===== src/rtl/lvds_bitslip_aligner.sv =====
// lvds_bitslip_aligner: per-lane word alignment after an ISERDES bank using bitslip pulses,
// with lock/loss tracking, alignment-failure flagging and optional bit reversal.
module lvds_bitslip_aligner #(
    parameter int NUM_CH = 4,
    parameter int DATA_WIDTH = 10,
    parameter logic [DATA_WIDTH-1:0] TRAIN_PATTERN = 10'h3E0,
    parameter bit BIT_REVERSE = 1'b1,
    parameter int SETTLE_CYCLES = 4,
    parameter int MATCH_COUNT = 16,
    parameter int LOSS_COUNT = 4,
    localparam int SW = $clog2(DATA_WIDTH + 1)
) (
    input  logic                         clk,
    input  logic                         reset,
    input  logic                         train_en,
    input  logic                         retrain,
    input  logic [NUM_CH*DATA_WIDTH-1:0] data_in,
    output logic [NUM_CH*DATA_WIDTH-1:0] data_out,
    output logic [NUM_CH-1:0]            bitslip,
    output logic [NUM_CH-1:0]            locked,
    output logic [NUM_CH-1:0]            align_err,
    output logic                         all_locked,
    output logic [NUM_CH*SW-1:0]         slip_cnt
);
    localparam int MW = $clog2(MATCH_COUNT + 1);
    localparam int LW = $clog2(LOSS_COUNT + 1);
    localparam int TW = $clog2(SETTLE_CYCLES + 1);

    typedef enum logic [2:0] {IDLE, COMPARE, SLIP, SETTLE, LOCKED, FAIL} state_t;

    logic [NUM_CH*DATA_WIDTH-1:0] data_fmt;

    always_comb begin
        data_fmt = '0;
        for (int l = 0; l < NUM_CH; l++)
            for (int b = 0; b < DATA_WIDTH; b++)
                data_fmt[l*DATA_WIDTH+b] = BIT_REVERSE ? data_in[l*DATA_WIDTH+DATA_WIDTH-1-b]
                                                       : data_in[l*DATA_WIDTH+b];
    end

    always_ff @(posedge clk or posedge reset)
        if (reset) data_out <= '0;
        else       data_out <= data_fmt;

    assign all_locked = &locked;

    for (genvar g = 0; g < NUM_CH; g++) begin : g_lane
        state_t          state;
        logic [SW-1:0]   slips;
        logic [MW-1:0]   match_cnt;
        logic [LW-1:0]   loss_cnt;
        logic [TW-1:0]   settle;
        logic            slip_q, lock_q, err_q;
        logic            hit;

        // Comparisons always look at the registered word, one cycle behind data_in.
        assign hit = data_out[g*DATA_WIDTH +: DATA_WIDTH] == TRAIN_PATTERN;
        assign slip_cnt[g*SW +: SW] = slips;
        assign bitslip[g] = slip_q;
        assign locked[g] = lock_q;
        assign align_err[g] = err_q;

        always_ff @(posedge clk or posedge reset)
            if (reset) begin
                state     <= IDLE;
                slips     <= '0;
                match_cnt <= '0;
                loss_cnt  <= '0;
                settle    <= '0;
                slip_q    <= 1'b0;
                lock_q    <= 1'b0;
                err_q     <= 1'b0;
            end else if (retrain) begin
                state  <= IDLE;
                slip_q <= 1'b0;
                lock_q <= 1'b0;
                err_q  <= 1'b0;
            end else begin
                slip_q <= 1'b0;
                case (state)
                    IDLE: if (train_en) begin
                        slips     <= '0;
                        match_cnt <= '0;
                        state     <= COMPARE;
                    end
                    COMPARE: if (!train_en) state <= IDLE;
                    else if (hit) begin
                        match_cnt <= match_cnt + MW'(1);
                        if (match_cnt == MW'(MATCH_COUNT - 1)) begin
                            state    <= LOCKED;
                            lock_q   <= 1'b1;
                            loss_cnt <= '0;
                        end
                    end else begin
                        match_cnt <= '0;
                        if (slips == SW'(DATA_WIDTH)) begin
                            state <= FAIL;
                            err_q <= 1'b1;
                        end else begin
                            state  <= SLIP;
                            slip_q <= 1'b1;
                            slips  <= slips + SW'(1);
                        end
                    end
                    SLIP: begin
                        settle <= TW'(SETTLE_CYCLES - 1);
                        state  <= train_en ? SETTLE : IDLE;
                    end
                    SETTLE: if (!train_en) state <= IDLE;
                    else if (settle == '0) begin
                        state     <= COMPARE;
                        match_cnt <= '0;
                    end else settle <= settle - TW'(1);
                    // Monitoring only while training data is present; otherwise lock is held.
                    LOCKED: if (train_en) begin
                        if (hit) loss_cnt <= '0;
                        else if (loss_cnt == LW'(LOSS_COUNT - 1)) begin
                            state     <= COMPARE;
                            lock_q    <= 1'b0;
                            slips     <= '0;
                            match_cnt <= '0;
                            loss_cnt  <= '0;
                        end else loss_cnt <= loss_cnt + LW'(1);
                    end
                    FAIL: if (!train_en) begin
                        state <= IDLE;
                        err_q <= 1'b0;
                    end
                    default: state <= IDLE;
                endcase
            end
    end
endmodule


===== config.mk =====
export PLATFORM = ihp-sg13g2
export DESIGN_NAME = lvds_bitslip_aligner
export DESIGN_NICKNAME = d
export VERILOG_FILES = /design/src/rtl/lvds_bitslip_aligner.sv
export SDC_FILE = /design/constraint.sdc
export NUM_CORES = 1
export LEC_CHECK = 0
export BUFFER_PORTS_ARGS = -buffer_cell sg13g2_buf_2
export CELL_PAD_IN_SITES_DETAIL_PLACEMENT = 1
export CELL_PAD_IN_SITES_GLOBAL_PLACEMENT = 2
export CORE_ASPECT_RATIO = 0.8
export CORE_MARGIN = 18
export CORE_UTILIZATION = 33
export DETAILED_ROUTE_END_ITERATION = 6
export PLACE_DENSITY_LB_ADDON = 0.1
export SLEW_MARGIN = 5
export SYNTH_ARGS = -nofsm -noshare
export SYNTH_HDL_FRONTEND = slang
export SYNTH_SLANG_ARGS = --single-unit

===== constraint.sdc =====
create_clock -name clk -period 2.2 [get_ports clk]
set_input_delay 0 -clock clk [delete_from_list [all_inputs] [get_ports clk]]
set_output_delay 0 -clock clk [all_outputs]
set_load 0.02 [all_outputs]

==> results of run 1 <==
==> cell families after synthesis <==
group	after synthesis	share of synthesized area [%]
xor gates and xnor gates	2	0.251
muxes	16	2.53
and+or+nand+nor	297	24.3
AOI/OAI and AO/OA	170	14.1
buffers and inverters	85	6.28
DFF	124	52.6
==> registers in the layout (all words and copies together), names as in the netlist <==
register / cells
g_lane.loss_cnt: 12
g_lane.lock_q: 4
g_lane.err_q: 4
g_lane.match_cnt: 20
g_lane.slip_q: 4
g_lane.state: 12
data_out: 40
g_lane.settle: 12
g_lane.slips: 16
==> where the power goes <==
part           internal [mW]  switching (mW)
sequential              3.32           0.155
combinational          0.317           0.432
clock                   2.16           0.872
==> synth_stat cells, types with 2 or more instances <==
cell type / number
nor2b_1: 19
buf_2: 15
a21oi_1: 45
a22oi_1: 10
o21ai_1: 99
nand2b_1: 28
and2_1: 9
and4_1: 4
nor4_1: 9
nor2_2: 4
or3_1: 6
nor3_2: 2
nor2b_2: 3
a21o_1: 13
nor2_1: 52
buf_4: 7
nor3_1: 22
buf_8: 6
nand2b_2: 4
nand4_1: 14
inv_1: 37
a221oi_1: 3
nand3_1: 27
nand3b_1: 11
nand2_2: 3
dfrbpq_1: 124
or4_1: 3
or2_1: 15
mux2_1: 15
nor4_2: 5
and3_1: 8
nand2_1: 49
buf_1: 20
==> worst reg2reg max path, stage delays in order, from the launching register on <==
cell      delay [ns]
dfrbpq_1        0.19
buf_1           0.15
buf_1           0.21
nand2b_1        0.12
nor2_1          0.06
o21ai_1         0.07
nand3_1         0.31
mux2_1          0.20
o21ai_1         0.04
==> per-stage QoR <==
| stage | cell area [um2] | total power [mW] | setup WS, ns | cells |
|---|---|---|---|---|
| 6_report | 14600 | 7.25 | 0.699 | 896 |
| 5_1_grt | 14600 | 7.51 | 0.499 | 896 |
| 4_1_cts | 14600 | 7.30 | 0.659 | 896 |
| 3_5_place_dp | 12400 | 4.20 | 0.681 | 801 |
| 3_3_place_gp | 12400 | 4.18 | 0.703 | 801 |
| 2_1_floorplan | 11600 | 3.97 | 0.905 | 694 |
==> layout make-up <==
type	instances	area share, %
sequential	124	41.7
clock buffer	49	10.3
timing repair buffer	197	13.9
multi-input combinational	485	32.6
clock inverter	4	0.149
inverter	37	1.39
==> path summary, 6_finish.rpt <==
path / endpoint / cells past startpoint / slack (ns) / from
setup / recovery: g_lane[1].match_cnt[2] / 8 / 0.70 / g_lane[1].state[0]
max in group asynchronous: data_out[31] / 6 / 1.26 / reset
hold reg to reg: g_lane[2].loss_cnt[2] / 2 / 0.26 / g_lane[2].loss_cnt[2]
setup reg to reg: g_lane[1].match_cnt[2] / 8 / 0.70 / g_lane[1].state[0]
hold / removal: g_lane[3].err_q / 4 / 0.02 / train_en
min in group asynchronous: g_lane[1].loss_cnt[2] / 3 / 0.26 / reset
==> layer usage <==
layer	GRT usage, %	vias to the layer above	wire, um
Metal5	0	-	0
Metal4	0.0966	0	192
Metal3	11.2	37	11400
Metal2	16.2	2529	13800
Metal1	-	2902	-
==> run_results.csv, run 1 <==
group,metric,value,unit
clock_network,clock-sinks,124,
timing,setup_violations,0,
drt,dr.pass1.iters,4,
status,outcome,"finished, violations left",
drt,antenna_left,0,
worst_setup_path,path_cells,"buf_1 -> buf_1 -> nand2b_1 -> nor2_1 -> o21ai_1 -> nand3_1 -> mux2_1 -> o21ai_1",
timing,worst_pin_slew,0.469,ns
die,core_area,34700,um2
die,initial_core_util,33.3,%
drt,routed_wl,25400,um
power_and_ir_drop,vdd_drop_max,12400,uV
yosys,yosysWarnings,1,
drt,drc,0,
yosys,avgSynthCellArea,16.6,um2
worst_setup_path,critPathLaunchType,"register",
layout,layout_common_cells,"dfrbpq_1 (124), buf_2 (115), o21ai_1 (99)",
die,placementRows,44,
clock_network,cts_hold_buf,42,
clock_network,cts_buffers,49,
grt,grt.overflow.total,0,
clock_network,post-cts-setup-buffer-count,0,
placed_design,port_buffers,112,
timing,tns,0,ns
layout,fin_util,42.0,%
worst_setup_path,crit_path_top_delay_cell,"nand3_1",
timing,period_share,68.2,%
worst_setup_path,crit_family,"simple AND/OR/NAND/NOR gates",
timing,rsz0062_at_grt,"no",
yosys,ys_top_cells_by_area,"dfrbpq_1 (53%), o21ai_1 (7.8%), a21oi_1 (3.5%), nor2_1 (3.3%), nand2_1 (3.1%)",
worst_setup_path,cp.required,2.43,ns
yosys,synth_area_leader_cell,"dfrbpq_1",
die,ios,113,
yosys,ys_seq_elements,124,
grt,antenna_found_initial,0,
grt,grt_pass1_vias,5998,
die,nWellTaps,0,
die,die_h,203,um
timing,skew,0.00490,ns
timing,slew_viol_final,0,
timing,fin_crit,1.50,ns
layout,fin_nets,938,
clock_network,htreeDepth,5,
yosys,synth_top_area_share,52.6,%
power_and_ir_drop,leakage,1290,nW
grt,grt_start_max_net_pins,17,
job,max_cap_viol_count,0,
layout,final_common_cell,"dfrbpq_1",
clock_network,cts_tree,"done",
layout,area_delta_synth_final,26.2,%
drt,drtIter0Drc,182,
layout,seq_area,6070,um2
worst_setup_path,cp.arrival,1.73,ns
hold_path,hp-class,"in2reg",
timing,drv_fanout,1,
timing,relSlewSlack,81.3,%
layout,n_fill_cell,2354,
clock_network,clk_path_buf_depth,3,
drt,avgRoutedWirePerCell,28.4,um
timing,hold_slack,0.0198,ns
die,die_area,49900,um2
yosys,yosys_most_used_dff,"dfrbpq_1",
yosys,synth_area,11600,um2
power_and_ir_drop,p_per_area,497,nW/um2
worst_setup_path,endpoint_kind,"register",
placed_design,place_congestion,0.538,
layout,diodes,0,
drt,vias_per_cell,6.10,
clock_network,cts.clk_slew.worst_paths,0.03,ns
timing,fmax,0.666,GHz
layout,multi_input_area,4750,um2
yosys,ys_seq_area_share,52.6,%
clock_network,cts_root_buf,"buf_8",
status,violations,"fanout limit",
clock_network,clk_latency,0.37,ns
grt,grt_pass1_wl,40000,um
timing,finalHoldViolCount,0,
grt,grt_usage,6.75,%
die,die_w,245,um
yosys,synth_nets,738,
worst_setup_path,critPathKind,"reg2reg",
placed_design,dp_hpwl,19000,um
worst_setup_path,worst-path-buf-inv,2,
yosys,postSynthCellCount,694,
layout,drive_gt1_share,20.9,%
clock_network,cts_repair_resize_count,0,
worst_setup_path,slowest_delay,0.31,ns
worst_setup_path,critPathMaxFanout,8,
yosys,ys_types,36,
drt,vias,5468,
Power figures use the tool's default switching activity.
==> inputs of run 2 (changes only) <==
- ABC_AREA: not set -> 1
- clock period: 2.2 -> 1.5 ns (I/O delays scaled with it)
==> run 2 against run 1 <==
Net effect: the run still ends with fanout limit unresolved; synthesized cell count is 19% higher; die area up 3.7%; design area up 4.5%; worst setup slack got worse by 0.51 ns; maximum frequency is 15% higher; combinational power rose by 47%; power up 45%; synthesized area grew 4.4%; count of clock-buffer cells in the layout unchanged; clock skew about the same; sequential cell count unchanged; critical endpoint is now g_lane[2].match_cnt[3].
==> run_results.csv, run 2 <==
group,metric,value,unit
yosys,ys_types,32,
layout,largestRegisters,"data_out: 40 flops, g_lane.match_cnt: 20 flops, g_lane.slips: 16 flops",
yosys,synth_nets,870,
yosys,postSynthCellCount,826,
power_and_ir_drop,leakage,1320,nW
placed_design,dp_hpwl,20900,um
layout,largest_register_ffs,40,
drt,avgRoutedWirePerCell,26.8,um
yosys,synth_top_area_share,50.4,%
power_and_ir_drop,pwr-share-clk,42.3,%
worst_setup_path,critPathKind,"reg2reg",
drt,antenna_left,0,
die,die_w,250,um
worst_setup_path,endpoint_kind,"register",
timing,drv_fanout,1,
timing,setup_violations,0,
timing,tns,0,ns
yosys,avgSynthCellArea,14.6,um2
clock_network,clock-sinks,124,
worst_setup_path,crit_path_top_delay_cell,"dfrbpq_1",
worst_setup_path,cp.required,1.74,ns
die,die_h,207,um
layout,diodes,0,
clock_network,clk_path_buf_depth,3,
power_and_ir_drop,seqPwrFrac,47.3,%
die,placementRows,45,
drt,routed_wl,27900,um
power_and_ir_drop,power.switching,2.15,mW
grt,grt_start_max_net_pins,17,
worst_setup_path,critPathMaxFanout,7,
yosys,ys_seq_area_share,50.4,%
timing,fmax,0.764,GHz
drt,vias_per_cell,5.78,
timing,rsz0062_at_grt,"no",
layout,top_register,"data_out",
clock_network,cts_buffers,49,
placed_design,place_congestion,0.477,
die,initial_core_util,33.3,%
worst_setup_path,slowest_delay,0.23,ns
grt,grt_pass1_vias,6616,
layout,area_delta_synth_final,26.3,%
timing,skew,0.00482,ns
power_and_ir_drop,vdd_drop_max,13100,uV
layout,fin_nets,1085,
power_and_ir_drop,p_int,8.38,mW
timing,finalHoldViolCount,0,
layout,layout_common_cells,"nand2_1 (167), dfrbpq_1 (124), buf_2 (113)",
timing,fin_crit,1.31,ns
yosys,synth_top_cells_by_count,"nand2_1 (167), dfrbpq_1 (124), inv_1 (83), nor2_1 (78), o21ai_1 (67)",
placed_design,port_buffers,112,
drt,drtIter0Drc,203,
timing,slew_viol_final,0,
timing,period_share,87.3,%
die,ios,113,
worst_setup_path,crit_family,"simple AND/OR/NAND/NOR gates",
job,max_cap_viol_count,0,
yosys,ys_seq_elements,124,
layout,finalNonFillerCells,1043,
clock_network,cts.clk_slew.worst_paths,0.03,ns
grt,grt_usage,7.31,%
clock_network,cts_root_buf,"buf_8",
worst_setup_path,critPathLaunchType,"register",
die,core_area,36300,um2
grt,antenna_found_initial,0,
drt,drc,0,
clock_network,cts_tree,"done",
power_and_ir_drop,p_comb_share,10.4,%
layout,drive_gt1_share,24.9,%
hold_path,hp-class,"in2async",
yosys,synth_area_leader_cell,"dfrbpq_1",
placed_design,dp.cells,948,
grt,grt.overflow.total,0,
worst_setup_path,worst-path-buf-inv,4,
power_and_ir_drop,p_per_area,691,nW/um2
power_and_ir_drop,p_sw_share,20.4,%
timing,relSlewSlack,87.8,%
timing,worst_pin_slew,0.305,ns
die,nWellTaps,0,
worst_setup_path,cp.arrival,1.55,ns
yosys,yosysMostFrequentCell,"nand2_1",
grt,grt_pass1_wl,44300,um
status,violations,"fanout limit",
drt,vias,6030,
layout,final_common_cell,"nand2_1",
clock_network,clk_latency,0.37,ns
layout,n_fill_cell,2559,
yosys,ys_top_cells_by_area,"dfrbpq_1 (50%), nand2_1 (10%), o21ai_1 (5.0%), nor2_1 (4.7%), nand3_1 (4.1%)",
yosys,yosys_most_used_dff,"dfrbpq_1",
die,die_area,51700,um2
worst_setup_path,path_cells,"inv_2 -> nor2_2 -> inv_2 -> nor2_2 -> inv_1 -> o21ai_1 -> nand2_1 -> buf_1 -> o21ai_1",
clock_network,htreeDepth,5,
status,outcome,"finished, violations left",
drt,dr.pass1.iters,4,
yosys,synth_area,12100,um2
yosys,yosysWarnings,1,
==> run 2: cell types whose count changed in the layout (fill, tap and decap cells not counted), sizes merged, moves of 20 or more <==
cell	previous run	this run
o21ai	99	67
nor2	56	106
nand3	27	55
inv	41	107
nand2	52	202
nand2b	32	12
==> run 2: metal layers <==
| metal | track usage [%] | up-vias | wire (um) |
|---|---|---|---|
| Metal1 | - | 3171 | - |
| Metal2 | 18.2 | 2802 | 15800 |
| Metal3 | 11.7 | 53 | 11900 |
| Metal4 | 0 | 4 | 199 |
| Metal5 | 0 | - | 11 |
==> run 2: cell type report <==
type	count	area, um2	area share [%]
flip-flops and latches	124	6070	39.9
multi-input cells	572	5040	33.1
clock inverters	4	21.8	0.143
repair buffers	191	1970	12.9
inverters	103	621	4.07
clock buffers	49	1500	9.87
==> run 2: through the flow <==
step / hold slack (ns) / util, % / setup WS [ns] / area, um2 / total power [mW]
CTS: 0.0609 / 42.0 / 0.186 / 15200 / 10.6
floorplan: 0.0322 / - / 0.205 / 12100 / 5.70
global placement: 0.0912 / 35.9 / 0.224 / 13000 / 6.02
global route: 0.0549 / 42.0 / 0.0521 / 15200 / 10.9
finish: 0.0893 / 42.0 / 0.191 / 15200 / 10.5
detailed placement: 0.0913 / 35.9 / 0.204 / 13000 / 6.06
==> run 2: power by group through the flow <==
stage	Sequential, mW	Clock [mW]	Combinational [mW]
floorplan	5.05	0	0.652
global placement	5.00	0	1.02
detailed placement	5.02	0	1.04
CTS	4.99	4.53	1.11
global route	5.02	4.69	1.23
finish	4.98	4.46	1.10
==> run 2: final timing paths <==
path,start,slack [ns],depth (start not counted),to
max,g_lane[2].state[1],0.19,9,g_lane[2].match_cnt[3]
max reg2reg,g_lane[2].state[1],0.19,9,g_lane[2].match_cnt[3]
max in group asynchronous,reset,1.08,4,g_lane[3].match_cnt[1]
min reg2reg,g_lane[3].loss_cnt[2],0.27,2,g_lane[3].loss_cnt[2]
min in group clk,data_in[23],0.09,2,data_out[26]
min,reset,0.09,3,g_lane[1].match_cnt[1]
==> run 2: what timing repair did <==
| action | CTS | global route |
|---|---|---|
| hold endpoints to repair | 43 | 0 |
| resized for setup | 0 | 0 |
| setup buffers | 0 | 0 |
| hold buffers | 42 | 0 |
==> run 2: worst min-delay path, stage by stage <==
cell,delay [ns]
buf_2,0.06
inv_2,0.09
buf_1,0.17
==> run 2: cell families (layout without fill, tap and decap cells) <==
| group | after synthesis | after routing | synth area share (%) |
|---|---|---|---|
| AOI/OAI and AO/OA | 128 | 128 | 10.0 |
| and+or+nand+nor | 436 | 436 | 30.8 |
| xor gates and xnor gates | 8 | 8 | 0.963 |
| DFF | 124 | 124 | 50.4 |
| buffers and inverters | 130 | 347 | 7.84 |
==> inputs of run 3 (changes only) <==
- CORE_ASPECT_RATIO: 0.8 -> 0.5
- CORE_MARGIN: 18 -> not set
- SKIP_CTS_REPAIR_TIMING: not set -> 1
==> run 3 against run 2 <==
Net effect: wire length decreased by 3.6%; power down 0.10%; die area grew 0.53%; sequential power hardly changed; largest power group unchanged; sequential share of layout area is 0.12 points lower; count of clock-buffer cells in the layout is the same; register-to-register slack is essentially flat; cell count increased by 0.48%; critical path depth is 2 lower; worst setup slack worse by 0.0014 ns; the run still ends with fanout limit unresolved; global-route usage down 0.59 points; largest cell class unchanged; worst hold slack worse by 0.044 ns.
==> run_results.csv, run 3 (same netlist as run 2, synthesis figures left out) <==
group,metric,value,unit
clock_network,cts.clk_slew.worst_paths,0.03,ns
power_and_ir_drop,vdd_drop_max,8650,uV
die,die_area,52000,um2
grt,grt_start_max_net_pins,17,
hold_path,hp-class,"in2reg",
worst_setup_path,path_cells,"inv_4 -> nand2_2 -> nor2_1 -> a21oi_1 -> nor2_1 -> nand2_2 -> o21ai_1",
placed_design,place_congestion,0.510,
layout,fin_util,42.8,%
drt,vias_per_cell,5.62,
worst_setup_path,cp.arrival,1.55,ns
grt,grt_pass1_wl,41200,um
power_and_ir_drop,p_sw_share,20.3,%
clock_network,htreeDepth,5,
die,nWellTaps,0,
die,die_w,305,um
die,core_area,35700,um2
power_and_ir_drop,p_int,8.39,mW
layout,diodes,0,
layout,final_common_cell,"nand2_1",
worst_setup_path,slowest_delay,0.30,ns
power_and_ir_drop,p_per_area,689,nW/um2
layout,area_delta_synth_final,26.7,%
clock_network,clk_latency,0.37,ns
die,placementRows,35,
timing,fin_crit,1.31,ns
timing,setup_violations,0,
layout,final_design_area_no_fill,15300,um2
job,max_cap_viol_count,0,
placed_design,port_buffers,112,
timing,rsz0062_at_grt,"no",
grt,grt_pass1_vias,6309,
drt,routed_wl,26900,um
power_and_ir_drop,leakage,1280,nW
layout,top_register,"data_out",
worst_setup_path,crit_path_top_delay_cell,"nor2_1",
drt,drc,0,
timing,tns,0,ns
status,outcome,"finished, violations left",
clock_network,clock-sinks,124,
timing,period_share,87.4,%
layout,largestRegisters,"data_out: 40 flops, g_lane.match_cnt: 20 flops, g_lane.slips: 16 flops",
drt,antenna_left,0,
drt,avgRoutedWirePerCell,25.7,um
timing,drv_fanout,1,
drt,wl_metal4,143,um
timing,setup_slack,0.189,ns
power_and_ir_drop,power.switching,2.14,mW
worst_setup_path,cp.required,1.74,ns
die,die_h,170,um
grt,antenna_found_initial,0,
drt,vias,5887,
clock_network,clk_path_buf_depth,3,
power_and_ir_drop,p_comb_share,10.3,%
layout,fin_nets,1090,
clock_network,cts_root_buf,"buf_8",
placed_design,dp_hpwl,20300,um
layout,drive_gt1_share,25.6,%
worst_setup_path,critPathMaxFanout,8,
worst_setup_path,endpoint_kind,"register",
die,initial_core_util,33.8,%
placed_design,dpl-instance-area,13100,um2
drt,dr.pass1.iters,4,
die,ios,113,
layout,layout_common_cells,"nand2_1 (167), dfrbpq_1 (124), buf_2 (120)",
timing,fmax,0.763,GHz
timing,skew,0.00647,ns
worst_setup_path,critPathLaunchType,"register",
power_and_ir_drop,finalPower,10.5,mW
grt,grt_usage,6.72,%
worst_setup_path,crit_start,"g_lane[1].state[2]",
drt,wl_metal3,12200,um
drt,drtIter0Drc,202,
status,violations,"fanout limit",
worst_setup_path,r2r_start,"g_lane[1].state[2]",
power_and_ir_drop,seqPwrFrac,47.3,%
timing,slew_viol_final,0,
placed_design,dp_slack,0.196,ns
timing,worst_pin_slew,0.359,ns
timing,finalHoldViolCount,0,
grt,grt.overflow.total,0,
power_and_ir_drop,pwr-share-clk,42.4,%
clock_network,cts_buffers,49,
layout,largest_register_ffs,40,
clock_network,cts_tree,"done",
worst_setup_path,critPathKind,"reg2reg",
hold_path,holdCritStartpoint,"train_en",
timing,relSlewSlack,85.7,%
drt,metal2_length,14500,um
layout,n_fill_cell,2500,
worst_setup_path,r2r_slack,0.19,ns
run 3: power groups by stage:
stage | registers (mW) | logic [mW] | clock network [mW]
final | 4.98 | 1.09 | 4.46
after global routing | 5.01 | 1.23 | 4.72
after CTS | 4.99 | 1.04 | 4.53
after detailed placement | 5.01 | 1.04 | 0
after global placement | 5.01 | 1.03 | 0
after floorplan | 5.05 | 0.652 | 0
run 3: worst paths after layout:
path                       cells past startpoint                     end
max                                            7      g_lane[1].slips[1]
max in group asynchronous                      6             data_out[1]
min                                            4   g_lane[3].loss_cnt[0]
max reg2reg                                    7      g_lane[1].slips[1]
min reg2reg                                    2     g_lane[2].settle[2]
min in group asynchronous                      3  g_lane[0].match_cnt[1]
run 3: area by class of cell:
type,instances,area [um2],area share (%)
clock buffers,49,1500,9.84
clock inverters,4,21.8,0.142
inverters,103,621,4.06
multi-input cells,572,5040,33.0
flip-flops and latches,124,6070,39.7
repair buffers,196,2020,13.2
run 3: worst max-delay path: cells and delay by family, from the launching register on:
| family | cells | cell delay [ns] |
|---|---|---|
| flip-flops | 1 | 0.24 |
| buffers and inverters | 1 | 0.05 |
| AND/OR/NAND/NOR | 4 | 0.60 |
| AO/OA/AOI/OAI | 2 | 0.29 |
run 3: layer usage:
| metal | vias up | track usage (%) | share of wire (%) |
|---|---|---|---|
| Metal4 | 0 | 0 | 0.53 |
| Metal1 | 3176 | - | - |
| Metal5 | - | 0 | 0 |
| Metal2 | 2681 | 15.6 | 54 |
| Metal3 | 30 | 11.7 | 46 |
run 3: stage by stage:
stage / hold slack, ns / cells
after floorplan: 0.0322 / 826
after global placement: 0.0911 / 954
after detailed placement: 0.0912 / 954
after CTS: -0.315 / 1007
after global routing: 0.0522 / 1048
final: 0.0456 / 1048
